## src/rtl/pc_sel_ctrl.sv

```systemverilog
// Next-PC controller: direct-mapped BTB with 2-bit counters, predicts at fetch and redirects on EX mispredicts.
// Latency: lookup/pc_sel combinational in IDLE; redirect (pc_sel, branch_pc/corr_pc4, flush) one cycle after the resolving EX cycle.
// Backpressure: stall freezes detection, BTB update and holds a pending redirect in REDIR until an unstalled cycle.
//
// Ports:
//   clk, rst_n                      clock, async active-low reset
//   stall                           pipeline stall (PC register and EX frozen)
//   if_valid, if_pc                 fetch PC to look up in the BTB
//   ex_*                            resolved branch information from EX
//   pc_sel                          next-PC mux select (PCMUX_* codes)
//   predicted_target, pred_taken    fetch prediction for if_pc
//   branch_pc, corr_pc4             registered redirect operands for the mux
//   flush                           kill wrong-path IF/ID/EX contents

`ifndef PCMUX_CURR_PC4
`define PCMUX_CURR_PC4 3'd0
`endif
`ifndef PCMUX_PRED_TGT
`define PCMUX_PRED_TGT 3'd1
`endif
`ifndef PCMUX_BRANCH
`define PCMUX_BRANCH   3'd2
`endif
`ifndef PCMUX_CORR_PC4
`define PCMUX_CORR_PC4 3'd3
`endif

module pc_sel_ctrl #(
  parameter int IDX_BITS = 4
) (
  input  logic        clk,
  input  logic        rst_n,
  input  logic        stall,
  input  logic        if_valid,
  input  logic [31:0] if_pc,
  input  logic        ex_valid,
  input  logic        ex_is_branch,
  input  logic        ex_taken,
  input  logic [31:0] ex_pc,
  input  logic [31:0] ex_target,
  input  logic        ex_pred_taken,
  input  logic [31:0] ex_pred_target,
  output logic [2:0]  pc_sel,
  output logic [31:0] predicted_target,
  output logic        pred_taken,
  output logic [31:0] branch_pc,
  output logic [31:0] corr_pc4,
  output logic        flush
);

  localparam int ENTRIES = 1 << IDX_BITS;
  localparam int TAG_W   = 32 - IDX_BITS - 2;

  typedef enum logic {IDLE, REDIR} state_t;

  state_t             state;
  logic               redir_br;  // 1: taken-path redirect, 0: fall-through correction

  logic               btb_valid  [ENTRIES];
  logic [TAG_W-1:0]   btb_tag    [ENTRIES];
  logic [31:0]        btb_target [ENTRIES];
  logic [1:0]         btb_ctr    [ENTRIES];

  logic [IDX_BITS-1:0] if_idx, ex_idx;
  logic [TAG_W-1:0]    if_tag, ex_tag;
  logic                if_hit, ex_hit;
  logic                resolve, br_miss, nt_miss, btb_upd;

  // Word-aligned PCs: the low two bits carry no BTB information.
  logic unused_pc_lsbs;
  assign unused_pc_lsbs = ^{if_pc[1:0], ex_pc[1:0]};

  // Fetch-side lookup reads the array contents before any same-cycle write.
  assign if_idx = if_pc[IDX_BITS+1:2];
  assign if_tag = if_pc[31:IDX_BITS+2];
  assign if_hit = if_valid & btb_valid[if_idx] & (btb_tag[if_idx] == if_tag);

  assign pred_taken       = if_hit & btb_ctr[if_idx][1];
  assign predicted_target = if_hit ? btb_target[if_idx] : 32'd0;

  assign ex_idx = ex_pc[IDX_BITS+1:2];
  assign ex_tag = ex_pc[31:IDX_BITS+2];
  assign ex_hit = btb_valid[ex_idx] & (btb_tag[ex_idx] == ex_tag);

  // EX is only trusted in IDLE; in REDIR it holds wrong-path instructions.
  assign resolve = (state == IDLE) & ex_valid & ~stall;
  assign br_miss = resolve & ex_taken & (~ex_pred_taken | (ex_pred_target != ex_target));
  // A non-branch that was predicted taken (BTB alias) also needs the fall-through fix.
  assign nt_miss = resolve & ~ex_taken & ex_pred_taken;
  assign btb_upd = resolve & ex_is_branch;

  assign flush = (state == REDIR);

  always_comb begin
    pc_sel = `PCMUX_CURR_PC4;
    if (state == REDIR) begin
      pc_sel = redir_br ? `PCMUX_BRANCH : `PCMUX_CORR_PC4;
    end else if (pred_taken) begin
      pc_sel = `PCMUX_PRED_TGT;
    end
  end

  always_ff @(posedge clk or negedge rst_n) begin
    if (!rst_n) begin
      state     <= IDLE;
      redir_br  <= 1'b0;
      branch_pc <= 32'd0;
      corr_pc4  <= 32'd0;
      for (int i = 0; i < ENTRIES; i++) begin
        btb_valid[i]  <= 1'b0;
        btb_tag[i]    <= '0;
        btb_target[i] <= 32'd0;
        btb_ctr[i]    <= 2'b01;
      end
    end else begin
      case (state)
        IDLE: begin
          if (br_miss) begin
            state     <= REDIR;
            redir_br  <= 1'b1;
            branch_pc <= ex_target;
          end else if (nt_miss) begin
            state     <= REDIR;
            redir_br  <= 1'b0;
            corr_pc4  <= ex_pc + 32'd4;
          end
        end
        REDIR: begin
          if (!stall) begin
            state <= IDLE;
          end
        end
        default: state <= IDLE;
      endcase

      if (btb_upd) begin
        if (ex_hit) begin
          if (ex_taken) begin
            btb_target[ex_idx] <= ex_target;
            if (btb_ctr[ex_idx] != 2'b11) begin
              btb_ctr[ex_idx] <= btb_ctr[ex_idx] + 2'd1;
            end
          end else if (btb_ctr[ex_idx] != 2'b00) begin
            btb_ctr[ex_idx] <= btb_ctr[ex_idx] - 2'd1;
          end
        end else if (ex_taken) begin
          // Miss + taken: allocate (or evict the aliasing entry) as weakly taken.
          btb_valid[ex_idx]  <= 1'b1;
          btb_tag[ex_idx]    <= ex_tag;
          btb_target[ex_idx] <= ex_target;
          btb_ctr[ex_idx]    <= 2'b10;
        end
      end
    end
  end

endmodule

```

## config.mk

```make
export PLATFORM = ihp-sg13g2
export DESIGN_NAME = pc_sel_ctrl
export DESIGN_NICKNAME = d
export VERILOG_FILES = /design/src/rtl/pc_sel_ctrl.sv
export SDC_FILE = /design/constraint.sdc
export NUM_CORES = 2
export LEC_CHECK = 0
export BUFFER_PORTS_ARGS = -buffer_cell sg13g2_buf_2
export CAP_MARGIN = 20
export CORE_MARGIN = 18
export CORE_UTILIZATION = 35
export DETAILED_ROUTE_END_ITERATION = 7
export SYNTH_ARGS = -nofsm -noshare
export SYNTH_HDL_FRONTEND = slang
export SYNTH_SLANG_ARGS = --single-unit
export TNS_END_PERCENT = 5
```

## constraint.sdc

```tcl
create_clock -name clk -period 6.1 [get_ports clk]
set_clock_uncertainty 0.15 [all_clocks]
set_input_delay 1.525 -clock clk [delete_from_list [all_inputs] [get_ports clk]]
set_output_delay 1.525 -clock clk [all_outputs]
set_load 0.1 [all_outputs]
```

==> impl_summary.txt <==
----------------------------------------------------
[Clocking]
  Number of clock sinks ... around 1000
  Buffer cell driving the clock tree root ... buf_16
  Number of buffers added by the clock tree synthesis step ... 180
  Worst-skew pair later-pin latency ... roughly 0.44 ns
  Maximum number of buffers from clock root to sink ... 4
  TritonCTS clock tree ... built
  Clock-pin transition on the worst setup and hold timing paths ... ~0.020 ns
  Count of H-tree levels built during CTS ... 5

[Drt]
  Via count ... 31000
  Remaining routing DRC violations ... 0
  DRT Metal2 WL ... 103000 um
  Metal3 wire length ... 104000 um
  Drt initial violations ... 1441
  Drt wl/cell ... 51.4 um
  Remaining antenna violation count ... 0
  Metal4 wirelength from detailed routing ... about 3100 um
  Detail-routed via count per cell ... ~7.6
  Length of the first detailed-routing pass in iterations ... 4
  Final WL ... ~210000 um

[Setup path]
  CP startpoint kind ... input pin
  Arrival time at the worst endpoint ... 4.19 ns
  Destination of the worst register-to-register timing path ... btb_tag[277]
  Required arrival time at the worst endpoint ... around 4.4 ns
  Reg-to-Reg Start ... btb_tag[130]
  Number of cells on the worst reg-to-reg path ... 11
  Worst-case register-to-register setup slack ... between 2 and 2.5 ns
  Worst setup EP type ... output pin
  Critical path startpoint ... if_pc[4]
  Class of the most critical setup path ... in2out
  Largest fanout of any net on the critical path ... 8

[Synth]
  Share of the yosys chip area belonging to registers ... 53.8%
  Post-synthesis net count ... 3548
  Syn Area/Cell ... 27.8 sq um
  Number of unique standard cell types used by synthesis ... 35
  Total number of yosys warnings ... 1
  Share of Yosys cell area claimed by the top area cell type ... 53.8%
  Post-synthesis cell count ... roughly 3400
  Post-Syn Area ... 0.0949 sq mm
  Post-synth top area cell ... dfrbpq_1
  Main area contributors after synthesis ... dfrbpq_1 (54%), mux2_1 (20%), mux4_1 (16%)
  Total of flip-flops plus latches after synthesis ... 1042
  Predominant post-synthesis flop cell ... dfrbpq_1

[Pwr]
  Reported leakage power ... approximately 11000 nW
  Sequential Power Share ... between 50% and 60%
  Fraction of power consumed by combinational cells ... 9.8%
  Proportion of total power due to net switching ... 18.2%
  PnR Total Power ... roughly 19 mW
  Net switching power figure ... between 3 and 4 mW
  Cell area power density ... 173 mW/mm^2
  Clock share of power ... 35.2%
  Maximum VDD drop ... 0.00502 V
  Internal power consumption ... 15.3 mW

[Finish]
  Utilization after layout ... 40.1%
  Share of cells above drive strength 1 ... 12.8%
  Final Net Count ... roughly 4200
  Growth of design area from synthesis to finish ... 13.7%
  Number of standard cells in the layout, taps in and fillers out ... 4095
  Total non-filler cell area in the finished layout ... 0.108 sq mm
  # diodes ... 0

[Timing]
  Final worst slack ... 0.236 ns
  Pins over their fanout limit ... 1
  Headroom to the max-slew limit ... roughly two thirds
  Total of endpoints with negative setup slack in the final report ... 0
  Crit share post-route ... between 90 and 100%
  Period minus WS final ... 5.86 ns
  Number of pins with negative max-slew slack in the final report ... 0
  Sum of negative setup slack ... 0 ns
  Worst slew pin tran ... ~0.86 ns
  Unrepaired setup endpoints after global routing ... true
  Maximum frequency from static timing analysis ... 171 MHz
  Number of endpoints with negative hold slack in the final report ... 0
  Post-Route Hold Slack ... 0.147 ns

[Floorplan]
  Die Area ... approximately 0.31 sq mm
  Initial core utilization ... 35.2%
  Number of I/O pins ... roughly 240
  Die extent in x ... about 560 um
  Vertical die dimension ... 557 um
  Core area ... 0.269 sq mm
  Cell Rows ... 137
  # Taps ... 0

[GRT]
  Wire length of the first global-routing pass ... between 300000 and 400000 um
  Overall fraction of global-route tracks in use ... 8.57%
  Vias in the first global route ... roughly 35000
  Initial antenna violation count ... 0
  Sum of overflow across all layers after global routing ... 0
  Largest net degree at the start of global routing ... 17

[Min path]
  Hold Path Origin ... btb_valid[0]
  Hold/Removal Path Class ... reg2reg
  Min-Delay Path Depth ... 1
  Hold worst-path end ... btb_valid[0]

[Placed design]
  Total of buffers placed on input and output ports ... 233
  Worst Setup Slack post-DPL ... -0.176 ns
  Placement Cell Area ... 0.0995 sq mm
  Total placed cells including tap cells ... slightly below 4000
  Final Wtd Congestion ... 0.514
  Post-detail-place hpwl ... 157000 um

[Outcome]
  Failing checks ... max-fanout violations
  Result of the run ... finished with violations

[Flow run]
  # Max-Cap Violations ... 0

----------------------------------------------------
==> power by group through the flow <==
stage / sequential [mW] / clock (mW) / combinational, mW
4_1_cts: 10.3 / 6.59 / 1.84
6_report: 10.3 / 6.58 / 1.84
3_3_place_gp: 10.3 / 0 / 1.83
5_1_grt: 10.3 / 6.85 / 1.94
3_5_place_dp: 10.3 / 0 / 1.84
2_1_floorplan: 10.6 / 0 / 0.996
==> synth_stat cells (5+ instances only) <==
library cell and instances:
mux2_1 1063, dfrbpq_1 1042, mux4_1 407, buf_1 264
xnor2_1 81, nor2_1 67, buf_4 51, nor2b_1 44
buf_2 42, nand2_1 39, a21oi_1 37, buf_8 36
xor2_1 36, nand3_1 26, inv_1 25, nand2b_1 25
nor3_1 24, nand4_1 23, a22oi_1 17, nor4_1 13
o21ai_1 13, and2_1 7, and4_1 5
==> routing by layer <==
metal | global-route usage (%) | vias up | part of all wire [%]
Metal2 | 19.1 | 15273 | 49
Metal5 | 0 | - | 0.0038
Metal4 | 0.122 | 4 | 1.5
Metal3 | 15.4 | 377 | 49
Metal1 | - | 15346 | -
==> worst max path at each step <==
| stage | cells after the start | slack (ns) | end |
|---|---|---|---|
| 3_3_place_gp | 15 | -0.21 | predicted_target[17] |
| 3_5_place_dp | 14 | -0.18 | pc_sel[0] |
| 4_1_cts | 13 | 0.005 | predicted_target[17] |
| 6_report | 14 | 0.24 | predicted_target[7] |
| 2_1_floorplan | 11 | 0.16 | pc_sel[0] |
| 5_1_grt | 16 | -0.0007 | predicted_target[6] |
==> registers in the layout, summed over array words and instances, names as in the netlist <==
register    count
btb_ctr        32
btb_target    512
btb_valid      16
btb_tag       416
corr_pc4       32
branch_pc      32
redir_br        1
flush           1
==> kinds of logic (layout without fill, tap and decap cells) <==
kind of cell	count (synthesis)	after routing	share of synthesized area [%]
AOI/OAI and AO/OA	73	73	0.762
xor gates and xnor gates	117	117	1.79
buffers and inverters	419	1102	4.28
DFF	1042	1042	53.8
muxes	1470	1470	36.7
other	1	1	0.00764
and+or+nand+nor	290	290	2.73
==> layout make-up <==
type                            count  area, sq um
Fill cell                       15198       161000
Tie cell                            1         7.26
Inverter                           25          136
Clock buffer                      184         8350
Timing Repair Buffer              893         8580
Sequential cell                  1042        51000
Multi-Input combinational cell   1950        39800
==> layout by cell type, fill, tap and decap left out <==
| cell | synthesis | final |
|---|---|---|
| or2_1 | 4 | 4 |
| nor2b_2 | 0 | 8 |
| a21oi_1 | 37 | 37 |
| inv_1 | 25 | 25 |
| nor3_2 | 1 | 2 |
| buf_4 | 51 | 23 |
| mux4_1 | 407 | 407 |
| nor3_1 | 24 | 23 |
| xor2_1 | 36 | 36 |
| and3_1 | 2 | 2 |
| a21oi_2 | 1 | 1 |
| nor2_1 | 67 | 67 |
| a221oi_1 | 4 | 4 |
| o21ai_1 | 13 | 13 |
| or3_1 | 2 | 2 |
| nand4_1 | 23 | 23 |
| nand3_1 | 26 | 26 |
| or4_1 | 3 | 3 |
| xnor2_1 | 81 | 81 |
| dfrbpq_1 | 1042 | 1042 |
| a22oi_1 | 17 | 17 |
| nand3b_1 | 4 | 4 |
| nor4_1 | 13 | 13 |
| buf_8 | 36 | 10 |
| mux2_1 | 1063 | 1063 |
| and4_1 | 5 | 5 |
| tielo | 1 | 1 |
| nor2b_1 | 44 | 36 |
| nand2_1 | 39 | 39 |
| and2_1 | 7 | 7 |
| a21o_1 | 1 | 1 |
| buf_2 | 42 | 262 |
| buf_16 | 1 | 218 |
| nand2b_1 | 25 | 25 |
| nor4_2 | 1 | 1 |
| buf_1 | 264 | 564 |
==> worst max-delay path, stage by stage <==
cell and delay, ns:
buf_2 0.09, buf_2 0.12, buf_2 0.19, buf_1 0.29
mux4_1 0.30, mux4_1 0.23, xor2_1 0.11, nor4_1 0.19
nand4_1 0.40, buf_8 0.21, buf_4 0.11, buf_1 0.11
nor2b_1 0.16, buf_16 0.14
==> what timing repair did <==
action | in CTS | in global routing
resized for setup | 4 | 17
pin swaps | 2 | 3
endpoints found under the setup margin | 34 | 33
setup buffers | 1 | 0
hold buffers | 0 | 0
Power figures use the tool's default switching activity.
